[src/rtl/seg7_pkg.sv]
// seg7_pkg: segment patterns, converter FSM states and the digit decoder for the score display.
// Segment order is {top,top_right,bot_right,bot,bot_left,top_left,middle}, 1 = lit.
package seg7_pkg;
    typedef enum logic [1:0] {IDLE, CONVERT, COMMIT} state_t;
    localparam logic [6:0] SEG_BLANK = 7'b0000000;
    localparam logic [6:0] SEG_DASH  = 7'b0000001;
    localparam logic [6:0] SEG_0 = 7'b1111110;
    localparam logic [6:0] SEG_1 = 7'b0110000;
    localparam logic [6:0] SEG_2 = 7'b1101101;
    localparam logic [6:0] SEG_3 = 7'b1111001;
    localparam logic [6:0] SEG_4 = 7'b0110011;
    localparam logic [6:0] SEG_5 = 7'b1011011;
    localparam logic [6:0] SEG_6 = 7'b1011111;
    localparam logic [6:0] SEG_7 = 7'b1110000;
    localparam logic [6:0] SEG_8 = 7'b1111111;
    localparam logic [6:0] SEG_9 = 7'b1111011;

    function automatic logic [6:0] seg_decode(input logic [3:0] d);
        case (d)
            4'd0: return SEG_0;
            4'd1: return SEG_1;
            4'd2: return SEG_2;
            4'd3: return SEG_3;
            4'd4: return SEG_4;
            4'd5: return SEG_5;
            4'd6: return SEG_6;
            4'd7: return SEG_7;
            4'd8: return SEG_8;
            4'd9: return SEG_9;
            default: return SEG_BLANK;
        endcase
    endfunction
endpackage

[src/rtl/bin2bcd_seq.sv]
// bin2bcd_seq: sequential double-dabble converter, one input bit per cycle, MSB first.
// done_o is high for the single COMMIT cycle, when bcd_o holds the finished result.
module bin2bcd_seq
    import seg7_pkg::*;
#(
    parameter int W = 10,
    parameter int D = 3
) (
    input  logic           clock,
    input  logic           resetn,
    input  logic           load_i,
    input  logic [W-1:0]   value_i,
    output logic           busy_o,
    output logic           done_o,
    output logic [4*D-1:0] bcd_o
);
    localparam int CW = $clog2(W) + 1;

    state_t         state_q, state_d;
    logic [W-1:0]   sh_q, sh_d;
    logic [4*D-1:0] bcd_q, bcd_d, adj;
    logic [CW-1:0]  cnt_q, cnt_d;
    logic           last;

    assign last  = cnt_q == CW'(W - 1);
    assign bcd_o = bcd_q;

    always_ff @(posedge clock) begin
        if (!resetn) state_q <= IDLE;
        else         state_q <= state_d;
    end

    always_comb begin
        state_d = state_q;
        case (state_q)
            IDLE:    state_d = load_i ? CONVERT : IDLE;
            CONVERT: state_d = last ? COMMIT : CONVERT;
            default: state_d = IDLE;
        endcase
    end

    always_comb begin
        busy_o = state_q != IDLE;
        done_o = state_q == COMMIT;
    end

    // Nibbles of 5 or more get +3 before the shift so they carry correctly into the next decade.
    always_comb begin
        adj = bcd_q;
        for (int k = 0; k < D; k++)
            adj[4*k +: 4] = bcd_q[4*k +: 4] >= 4'd5 ? bcd_q[4*k +: 4] + 4'd3 : bcd_q[4*k +: 4];
        sh_d  = sh_q;
        bcd_d = bcd_q;
        cnt_d = cnt_q;
        if (state_q == IDLE && load_i) begin
            sh_d  = value_i;
            bcd_d = '0;
            cnt_d = '0;
        end else if (state_q == CONVERT) begin
            sh_d  = sh_q << 1;
            bcd_d = {adj[4*D-2:0], sh_q[W-1]};
            cnt_d = cnt_q + CW'(1);
        end
    end

    always_ff @(posedge clock) begin
        if (!resetn) begin
            sh_q  <= '0;
            bcd_q <= '0;
            cnt_q <= '0;
        end else begin
            sh_q  <= sh_d;
            bcd_q <= bcd_d;
            cnt_q <= cnt_d;
        end
    end
endmodule

[src/rtl/seg7_mux_display.sv]
// seg7_mux_display: N-digit multiplexed 7-segment score display with BCD conversion,
// leading-zero blanking and an overflow dash pattern.
module seg7_mux_display
    import seg7_pkg::*;
#(
    parameter int NUM_DIGITS         = 3,
    parameter int VALUE_WIDTH        = 10,
    parameter int REFRESH_DIV        = 1024,
    parameter int CATHODE_ACTIVE_LOW = 1,
    parameter int BLANK_LEADING      = 1
) (
    input  logic                   clock,
    input  logic                   resetn,
    input  logic                   load,
    input  logic [VALUE_WIDTH-1:0] value,
    output logic                   busy,
    output logic                   overflow,
    output logic [NUM_DIGITS-1:0]  cathodes,
    output logic [6:0]             segments
);
    localparam int CW = $clog2(REFRESH_DIV) + 1;
    localparam int IW = NUM_DIGITS > 1 ? $clog2(NUM_DIGITS) : 1;
    localparam logic [31:0] LIMIT = 32'(10 ** NUM_DIGITS);
    localparam logic [NUM_DIGITS-1:0] CATH_OFF = {NUM_DIGITS{CATHODE_ACTIVE_LOW != 0}};

    logic                    conv_done, tc, blank;
    logic [4*NUM_DIGITS-1:0] conv_bcd, dig_q, dig_d;
    logic                    ovf_pend_q, ovf_pend_d, ovf_q, ovf_d;
    logic [CW-1:0]           cnt_q, cnt_d;
    logic [IW-1:0]           idx_q, idx_d;
    logic [NUM_DIGITS-1:0]   cath_q, cath_d;
    logic [6:0]              seg_q, seg_d;
    logic [3:0]              digit;

    bin2bcd_seq #(.W(VALUE_WIDTH), .D(NUM_DIGITS)) u_conv (
        .clock   (clock),
        .resetn  (resetn),
        .load_i  (load),
        .value_i (value),
        .busy_o  (busy),
        .done_o  (conv_done),
        .bcd_o   (conv_bcd)
    );

    // Output stage decodes the next committed value so a commit shows the cycle after COMMIT.
    always_comb begin
        tc         = cnt_q == CW'(REFRESH_DIV - 1);
        cnt_d      = tc ? '0 : cnt_q + CW'(1);
        idx_d      = !tc ? idx_q : idx_q == IW'(NUM_DIGITS - 1) ? '0 : idx_q + IW'(1);
        ovf_pend_d = load && !busy ? 32'(value) >= LIMIT : ovf_pend_q;
        ovf_d      = conv_done ? ovf_pend_q : ovf_q;
        dig_d      = conv_done ? conv_bcd : dig_q;
        digit      = dig_d[{idx_q, 2'b00} +: 4];
        blank      = BLANK_LEADING != 0 && idx_q != '0 && (dig_d >> {idx_q, 2'b00}) == '0;
        seg_d      = ovf_d ? SEG_DASH : blank ? SEG_BLANK : seg_decode(digit);
        cath_d     = CATH_OFF ^ (NUM_DIGITS'(1) << idx_q);
    end

    always_ff @(posedge clock) begin
        if (!resetn) begin
            ovf_pend_q <= 1'b0;
            ovf_q      <= 1'b0;
            dig_q      <= '0;
            cnt_q      <= '0;
            idx_q      <= '0;
            cath_q     <= CATH_OFF;
            seg_q      <= SEG_BLANK;
        end else begin
            ovf_pend_q <= ovf_pend_d;
            ovf_q      <= ovf_d;
            dig_q      <= dig_d;
            cnt_q      <= cnt_d;
            idx_q      <= idx_d;
            cath_q     <= cath_d;
            seg_q      <= seg_d;
        end
    end

    assign overflow = ovf_q;
    assign cathodes = cath_q;
    assign segments = seg_q;
endmodule

[config.mk]
export PLATFORM = asap7
export DESIGN_NAME = seg7_mux_display
export DESIGN_NICKNAME = d
export VERILOG_FILES = /design/src/rtl/seg7_pkg.sv /design/src/rtl/bin2bcd_seq.sv /design/src/rtl/seg7_mux_display.sv
export SDC_FILE = /design/constraint.sdc
export NUM_CORES = 1
export LEC_CHECK = 0
export ABC_CLOCK_PERIOD_IN_PS = 300
export BUFFER_PORTS_ARGS = -buffer_cell BUFx2_ASAP7_75t_R
export CAP_MARGIN = 15
export CELL_PAD_IN_SITES_DETAIL_PLACEMENT = 1
export CELL_PAD_IN_SITES_GLOBAL_PLACEMENT = 2
export CORE_AREA = 1 1 16.8 10.8
export CORNER = BC
export CTS_BUF_LIST = BUFx8_ASAP7_75t_R BUFx16f_ASAP7_75t_R
export DETAILED_ROUTE_END_ITERATION = 10
export DIE_AREA = 0 0 17.8 11.8
export PLACE_DENSITY = 0.64
export SYNTH_ARGS = -nofsm -noshare
export SYNTH_HDL_FRONTEND = slang
export SYNTH_HIERARCHICAL = 1
export SYNTH_MINIMUM_KEEP_SIZE = 0
export SYNTH_SLANG_ARGS = --single-unit
[constraint.sdc]
# times in ps, capacitances in fF
create_clock -name clock -period 300 [get_ports clock]
set_clock_uncertainty 15 [all_clocks]
set_input_delay 60 -clock clock [delete_from_list [all_inputs] [get_ports clock]]
set_output_delay 60 -clock clock [all_outputs]
set_load 10 [all_outputs]
* Word level (Yosys, flattened, before mapping)
Memories as Yosys holds them, arrays and structs flattened.
Cells that the tools add are included.
** Word-level totals
- Bits in registers :: 66
- ROM bits :: 112
- Input port bits :: 13
- Logic and storage cells :: 58
- Memories :: 1
** Memories
- (name not given) :: depth 16, width 7, read ports 1, clocked after memory_dff 0, write ports 0, line seg7_pkg.sv:19 : case (d)
** Cells by class
- Add/subtract/negate cells :: 6
- $lt $le $gt $ge :: 4
- Equal/unequal tests :: 5
- Shift operators :: 3
- Mux-type cells :: 13
- Bitwise gates (word level) :: 2
- Reduce and logical (&&, ||, !) cells :: 12
** Operators by type and width (number)
- $mux W10 :: 2
- $ge A4 B3 Y1 const B :: 3
- $logic_not A12 Y1 :: 1
- $mux W12 :: 1
- $shiftx A12 B5 Y4 :: 1
- $shr A12 B4 Y12 :: 1
- $add A11 B1 Y11 const B :: 1
- $eq A11 B10 Y1 const B :: 1
- $ge A10 B10 Y1 const B :: 1
- $add A4 B2 Y4 const B :: 2
- $mux W4 :: 2
- $reduce_bool A2 Y1 :: 3
- $add A5 B1 Y5 const B :: 1
- $eq A5 B4 Y1 const B :: 1
- $eq A2 B2 Y1 const B :: 2
- $mux W1 :: 4
- $mux W2 :: 2
- $pmux W2 S2 :: 1
- $reduce_or A2 Y1 :: 2
- $add A3 B2 Y3 const B :: 1
- $logic_and A1 B1 Y1 :: 3
- $mux W3 :: 1
- $not A3 Y3 :: 1
- $reduce_or A3 Y1 :: 1
- other kinds (6) :: 6

* Longest topological paths before layout
Gate-level depths: netlist (run 1).
- Word-level depth :: 7
- Mapped depth :: 12
- Gate-level depth less buffers :: 8

* Hierarchy
The synthesis (run 1) kept the hierarchy.
** Modules (own cells, without submodules)
- seg7_mux_display :: times used 1, cells an instance 188, area each 25.238 µm²
- bin2bcd_seq :: times used 1, cells an instance 174, area each 21.928 µm²

* Worst setup path before layout (run 1)
No wires, ideal clock.
- Kind :: reg-to-reg
- Start point :: reg u_conv.state_q[1]
- End point :: reg seg_q[3], in the netlist segments[3]
- Arrival time :: 229.8 ps
- Data required time :: 269.7 ps
- Setup slack :: 39.9 ps
- Stages on the path, launching flop included :: 12
- Period minus slack after synthesis :: 260.1 ps
- Cells stage by stage :: DFFHQNx1 > BUFx4f > INVx2 > AND2x2 > BUFx6f > BUFx12f > AND2x4 > OA211x2 > AO211x2 > AOI211x1 > AOI211x1 > AND4x1
** On the way
- Cells in the longest elaborated chain, start to end :: 6
** Ends and longest elaborated chain
- start: declaration :: line bin2bcd_seq.sv:19 : state_t state_q, state_d;
- start signal: assignment :: line bin2bcd_seq.sv:30 : else state_q <= state_d;
- $eq A2 B2 Y1 * :: line bin2bcd_seq.sv:44 : done_o = state_q == COMMIT;
- via conv_done :: line seg7_mux_display.sv:26 : logic conv_done, tc, blank;
- branches (longest 5 deep; another with $mem_v2 Z16 W7)
- end signal: assignment :: line seg7_mux_display.sv:75 : seg_q <= seg_d;
- end: declaration :: line seg7_mux_display.sv:32 : logic [6:0] seg_q, seg_d;
Mark *: on every way through the listed nets, which the timed path passes.
A chain may end at the register's enable or synchronous reset.

* Final worst setup path (run 1)
Ends and elaborated chain as after synthesis.

==> results of run 1 <==
registers in the layout (all words and copies together), names as in the netlist:
signal,count
dig_q,12
u_conv/cnt_q,5
u_conv/bcd_o,12
cathodes,3
u_conv/state_q,2
idx_q,2
ovf_pend_q,1
overflow,1
segments,7
cnt_q,11
u_conv/sh_q,10
critical path, delay by kind of cell (launching register included):
family | cells | cell delay (ps)
DFF | 1 | 41
and+or+nand+nor | 4 | 85
AOI/OAI and AO/OA | 3 | 89
buffers and inverters | 2 | 35
layer usage:
layer,GRT usage,part of all wire,up-vias
M1,-,-,1277
M2,0.145,0.52,1703
M3,0.0886,0.40,95
M4,0.0237,0.065,16
M5,0.0110,0.013,0
M6,0,0,0
M7,0,0,-
Yosys cell counts (3+ instances only):
cell type	count	area, sq um
OR3x1	9	0.787
AOI211x1	5	0.875
DFFHQNx1	66	19.2
OR4x1	7	0.714
OA211x2	6	0.700
XOR2x2	3	0.481
AND2x4	3	0.437
OAI21x1	8	0.933
INVx1	42	1.84
BUFx6f	7	1.02
AND3x1	18	1.57
AOI21x1	8	0.933
AO21x1	18	1.57
BUFx2	6	0.437
NAND2x1	21	1.84
OR5x1	4	0.467
AND2x2	30	2.62
OR2x2	7	0.612
OA21x2	33	3.37
AO32x1	12	1.40
NOR2x1	30	2.62
stage by stage:
stage / instance area (sq um) / total power [W] / std cells / util / hold WS [ps]
after floorplan: 47.2 / 0.000418 / 362 / - / 28.3
after global placement: 49.5 / 0.000427 / 447 / 0.323 / 29.8
after detailed placement: 49.5 / 0.000427 / 447 / 0.323 / 29.9
after CTS: 52.2 / 0.000770 / 463 / 0.340 / 20.1
after global routing: 52.2 / 0.000784 / 463 / 0.340 / 20.5
final: 52.2 / 0.000762 / 463 / 0.340 / 20.8
area by class of cell:
cell class | count | area (sq um)
repair buffers | 30 | 2.27
inverters | 44 | 1.98
fillers | 868 | 101
clock inverters | 3 | 0.204
well taps | 72 | 2.10
multi-input cells | 235 | 23.9
flip-flops and latches | 66 | 19.2
clock buffers | 13 | 2.42
cell families after synthesis:
group | synth area share
simple gates | 0.265
flops | 0.408
compound gates | 0.225
xor+xnor | 0.0170
buf+inv | 0.0847
power by group:
part	total, W	internal (W)	switching (W)
clock	0.000346	0.000214	0.000132
combinational	0.0000658	0.0000262	0.0000396
sequential	0.000351	0.000342	0.00000818
worst max-delay path by stage:
| stage | cells past startpoint | startpoint | end |
|---|---|---|---|
| after global placement | 9 | u_conv/state_q[1] | segments[3] |
| after global routing | 9 | u_conv/state_q[1] | segments[3] |
| after CTS | 9 | u_conv/state_q[1] | segments[3] |
| after detailed placement | 9 | u_conv/state_q[1] | segments[3] |
| after floorplan | 11 | u_conv/state_q[1] | segments[3] |
| final | 9 | u_conv/state_q[1] | segments[3] |
==> summary.txt, run 1 <==
Worst setup path
  – CP max stage cell: AO221x1
  – Crit path largest cell delay: 44 ps
  – Kind of critical path: flop to flop
  – R2r startpoint: u_conv/state_q[1]
  – CP Launch Type: flop
  – Worst Path Required: 317 ps
  – Cells on worst reg2reg path: 9
  – Setup slack, reg-to-reg: 22 ps
  – Element type at the critical path end: flop
  – Worst EP arrival: 295 ps
  – Worst path cell trace: INVx2 -> AND2x2 -> BUFx3 -> NOR2x1 -> AO21x1 -> AO221x1 -> NOR2x2 -> AOI211x1 -> AND4x1
  – Max FO, Critical Path: 11
  – RR Endpoint: segments[3]

Yosys
  – Post-synthesis sequential area ratio: 0.408
  – Syn Nets: 375
  – Post-Syn Instances: 362
  – Synth Register Bits: 66
  – Async S/R FF share, synth: 0
  – Dominant synthesized flop cell: DFFHQNx1
  – Syn Std Cell Area: 47.2 sq um
  – Synth Warn #: 33
  – Count of cell types in the netlist: 35
  – Syn avg cell area: 0.130 sq um

Clock tree
  – Post-cts hold buffer count: 0
  – CTS Root Cell: BUFx8
  – H-tree depth: 3
  – CTS tree: built
  – Worst skew pair latency: 41 ps
  – CTS sink cnt: 66
  – Clk buf depth: 2
  – Reg clk slew, reported paths: 12 ps
  – Post-cts resize count: 0
  – Number of setup buffers added after CTS: 0
  – CTS buffer count: 9

Routing
  – Detail Route Antenna Nets: 0
  – Post-DR vias/cell: 6.68
  – Drt pass-1 iters: 4
  – DRC errors left: 0
  – Via count: 3091
  – Per-cell routed wire length: 1.94 microns
  – DR iter-0 viols: 69
  – DR WL M3: 354 microns
  – M2 wire length: 470 microns
  – M4 WL: 58 microns
  – Drt total wl: 896 microns

Die
  – IO Pins: 25
  – DIE AREA: 210 sq um
  – Core area: 153 sq um
  – # rows: 36
  – Die Y: 11.8 microns
  – Initial Util: 0.308
  – Chip width: 17.8 microns

Power
  – Peak supply drop: 2.82 mV
  – Power per standard cell area: 14600 mW/mm^2
  – Lkg Pwr: 33.6 nW

Final layout
  – Highest-count cells in the layout ignoring fill and taps: 66 x DFFHQNx1, 42 x INVx1, 33 x OA21x2
  – Most common cell after layout, fill and taps aside: DFFHQNx1
  – Final nets: 399
  – Synth-to-layout area growth: 10.6%
  – Layout cell share with drive strength beyond 1: 0.350
  – ANT cells: 0

Placed design
  – RePlAce Congestion: 0.553
  – Pre-CTS setup slack: 19.2 ps
  – Port Buffers: 24
  – Detail Placement HPWL: 655 microns

STA
  – Max Clock Freq: 3600 MHz
  – Slew margin rel.: 0.766
  – Slew Limit Fails: 0
  – Final setup margin: 22.0 ps
  – Crit share post-route: 0.927
  – Worst-Margin Slew: 74.9 ps
  – Endpoints failing setup: 0
  – RSZ-0062 raised after global routing: no
  – Fin Setup TNS: 0 ps
  – Final hold vios: 0
  – Crit path time final: 278 ps

Global routing
  – Largest net degree at the start of global routing: 23
  – Number of global-route vias before repair: 2978
  – First-pass GRT wire length: 1.46 mm
  – Congestion Overflow GR: 0
  – Global Route Usage Sum: 0.0544

Run
  – Max-cap violations: 0

Outcome
  – Status: finished, final reports clean

Worst hold path
  – Hold wc startpoint: value[0]
  – Tightest Hold Check Type: primary input to flop
  – Hold depth: 3
  – Min-Delay Endpoint: u_conv/sh_q[0]
Power figures use the tool's default switching activity.
==> run 2: changes to the inputs <==
Settings changed: CTS_BUF_LIST BUFx8_ASAP7_75t_R BUFx16f_ASAP7_75t_R to not set.
==> run 2 against run 1 <==
Against the previous run: routed wire length down 0.11%; critical endpoint unchanged; flip-flop and latch count unchanged; largest cell class unchanged; die area unchanged; highest routed layer unchanged; worst hold slack worse by 7.1 ps; via count down 0.13%; clock-buffer cell count up 1; critical path type unchanged.
==> summary.txt, run 2 (synthesized netlist as in run 1, its figures left out) <==
Outcome
  – Status: finished, final reports clean (unchanged)

Global routing
  – First-pass GRT wire length: 1.46 mm (unchanged)
  – M4 usage: 0.0243 (was 0.0237)
  – Congestion Overflow GR: 0 (unchanged)
  – M2 Track Usage GR: 0.144 (was 0.145)
  – M3 GRT Util: 0.0894 (was 0.0886)
  – Largest net degree at the start of global routing: 23 (unchanged)
  – GR peak layer: M2 (unchanged)
  – Number of global-route vias before repair: 2968 (was 2978)
  – Global Route Usage Sum: 0.0547 (was 0.0544)

Worst setup path
  – CP max stage cell: AO221x1 (unchanged)
  – Max FO, Critical Path: 11 (unchanged)
  – Worst path cell trace: INVx2 -> AND2x2 -> BUFx3 -> NOR2x1 -> AO21x1 -> AO221x1 -> NOR2x2 -> AOI211x1 -> AND4x1 (unchanged)
  – Worst EP arrival: 304 ps (was 295 ps)
  – Element type at the critical path end: flop (unchanged)
  – Crit path largest cell delay: 44 ps (about the same)
  – CP Launch Type: flop (unchanged)
  – Setup slack, reg-to-reg: 20 ps (was 22 ps)
  – Kind of critical path: flop to flop (unchanged)
  – Worst Path Required: 324 ps (was 317 ps)

Power
  – P_sw: 0.000176 W (was 0.000179 W)
  – Lkg Pwr: 33.1 nW (was 33.6 nW)
  – Reg power frac: 0.492 (was 0.460)
  – Switch share: 0.249 (was 0.236)
  – Clock power share: 0.415 (was 0.453)
  – Logic pwr share: 0.093 (was 0.086)
  – Final Power: 0.000708 W (was 0.000762 W)
  – Power per standard cell area: 13700 mW/mm^2 (was 14600 mW/mm^2)
  – Internal power: 0.000532 W (was 0.000582 W)
  – Peak supply drop: 3.78 mV (was 2.82 mV)

Routing
  – Detail Route Antenna Nets: 0 (unchanged)
  – DRC errors left: 0 (unchanged)
  – Post-DR vias/cell: 6.67 (was 6.68)
  – DR iter-0 viols: 87 (was 69)
  – Per-cell routed wire length: 1.93 microns (was 1.94 microns)
  – Drt pass-1 iters: 4 (unchanged)
  – M2 wire length: 469 microns (was 470 microns)
  – M4 WL: 58 microns (unchanged)
  – Drt total wl: 895 microns (was 896 microns)
  – Via count: 3087 (was 3091)
  – DR WL M3: 353 microns (was 354 microns)

STA
  – Crit path time final: 280 ps (was 278 ps)
  – Crit share post-route: 0.934 (was 0.927)
  – RSZ-0062 raised after global routing: no (unchanged)
  – Slew Limit Fails: 0 (unchanged)
  – Slew margin rel.: 0.766 (about the same)
  – Final setup margin: 19.9 ps (was 22.0 ps)
  – Worst-Margin Slew: 74.9 ps (about the same)
  – Max Clock Freq: 3570 MHz (was 3600 MHz)
  – Fin Hold WS: 13.7 ps (was 20.8 ps)
  – Endpoints failing setup: 0 (unchanged)
  – Final hold vios: 0 (unchanged)
  – Fin Setup TNS: 0 ps (unchanged)

Final layout
  – ANT cells: 0 (unchanged)
  – Layout cell share with drive strength beyond 1: 0.350 (unchanged)
  – FILL cells: 875 (was 868)
  – Most common cell after layout, fill and taps aside: DFFHQNx1 (unchanged)
  – Non-filler cells, final: 463 (unchanged)
  – Highest-count cells in the layout ignoring fill and taps: 66 x DFFHQNx1, 42 x INVx1, 33 x OA21x2 (unchanged)
  – Final nets: 399 (unchanged)
  – Synth-to-layout area growth: 9.43% (was 10.6%)

Clock tree
  – Number of setup buffers added after CTS: 0 (unchanged)
  – H-tree depth: 3 (unchanged)
  – CTS Root Cell: BUFx4 (was BUFx8)
  – Reg clk slew, reported paths: 17 ps (was 12 ps)
  – CTS sink cnt: 66 (unchanged)
  – Clk buf depth: 2 (unchanged)
  – Worst skew pair latency: 47 ps (was 41 ps)
  – Post-cts hold buffer count: 0 (unchanged)
  – Post-cts resize count: 0 (unchanged)
  – CTS tree: built (unchanged)
  – CTS buffer count: 9 (unchanged)

Worst hold path
  – Tightest Hold Check Type: primary input to flop (unchanged)

Die
  – Die Y: 11.8 microns (unchanged)
  – # rows: 36 (unchanged)
  – IO Pins: 25 (unchanged)
  – Chip width: 17.8 microns (unchanged)
  – Initial Util: 0.308 (unchanged)
  – Core area: 153 sq um (unchanged)
  – DIE AREA: 210 sq um (unchanged)

Run
  – Max-cap violations: 0 (unchanged)

Placed design
  – RePlAce Congestion: 0.553 (unchanged)
  – Port Buffers: 24 (unchanged)
  – Placed insts: 447 (unchanged)
  – Detail Placement HPWL: 655 microns (unchanged)
  – Pre-CTS setup slack: 19.2 ps (unchanged)
run 2: cell count changes in the layout (fill, tap and decap cells not counted), sizes merged:
cell  change
BUF       +1
INV       -1
run 2: path summary, 6_finish.rpt:
kind | startpoint | end | cells after the start
setup / recovery | u_conv/state_q[1] | segments[3] | 9
hold / removal | value[0] | u_conv/sh_q[0] | 3
hold reg to reg | cnt_q[4] | cnt_q[4] | 2
setup reg to reg | u_conv/state_q[1] | segments[3] | 9
run 2: area by class of cell:
class	count	area, sq um	area share
multi-input cells	235	23.9	0.464
inverters	44	1.98	0.0384
flip-flops and latches	66	19.2	0.373
well taps	72	2.10	0.0407
clock inverters	2	0.146	0.00282
repair buffers	30	2.27	0.0441
clock buffers	14	1.94	0.0376
run 2: power groups by stage:
stage | clock, W | sequential, W | combinational [W]
after CTS | 0.000299 | 0.000349 | 0.0000664
final | 0.000294 | 0.000349 | 0.0000658
after floorplan | 0 | 0.000360 | 0.0000581
after global routing | 0.000310 | 0.000349 | 0.0000692
after global placement | 0 | 0.000361 | 0.0000660
after detailed placement | 0 | 0.000361 | 0.0000663
run 2: worst max-delay path: cells and delay by family (launching register included):
kind	cells	cell delay, ps
buf+inv	2	35
simple gates	4	86
compound gates	3	90
flops	1	43
run 2: per-layer routing:
metal	vias up	part of all wire
M6	0	0
M3	94	0.39
M5	0	0.016
M1	1277	-
M2	1698	0.52
M7	-	0
M4	18	0.065
run 2: through the flow:
step,cell area (sq um),util
6_report,51.6,0.337
5_1_grt,51.6,0.337
4_1_cts,51.6,0.337
3_5_place_dp,49.5,0.323
3_3_place_gp,49.5,0.323
2_1_floorplan,47.2,-
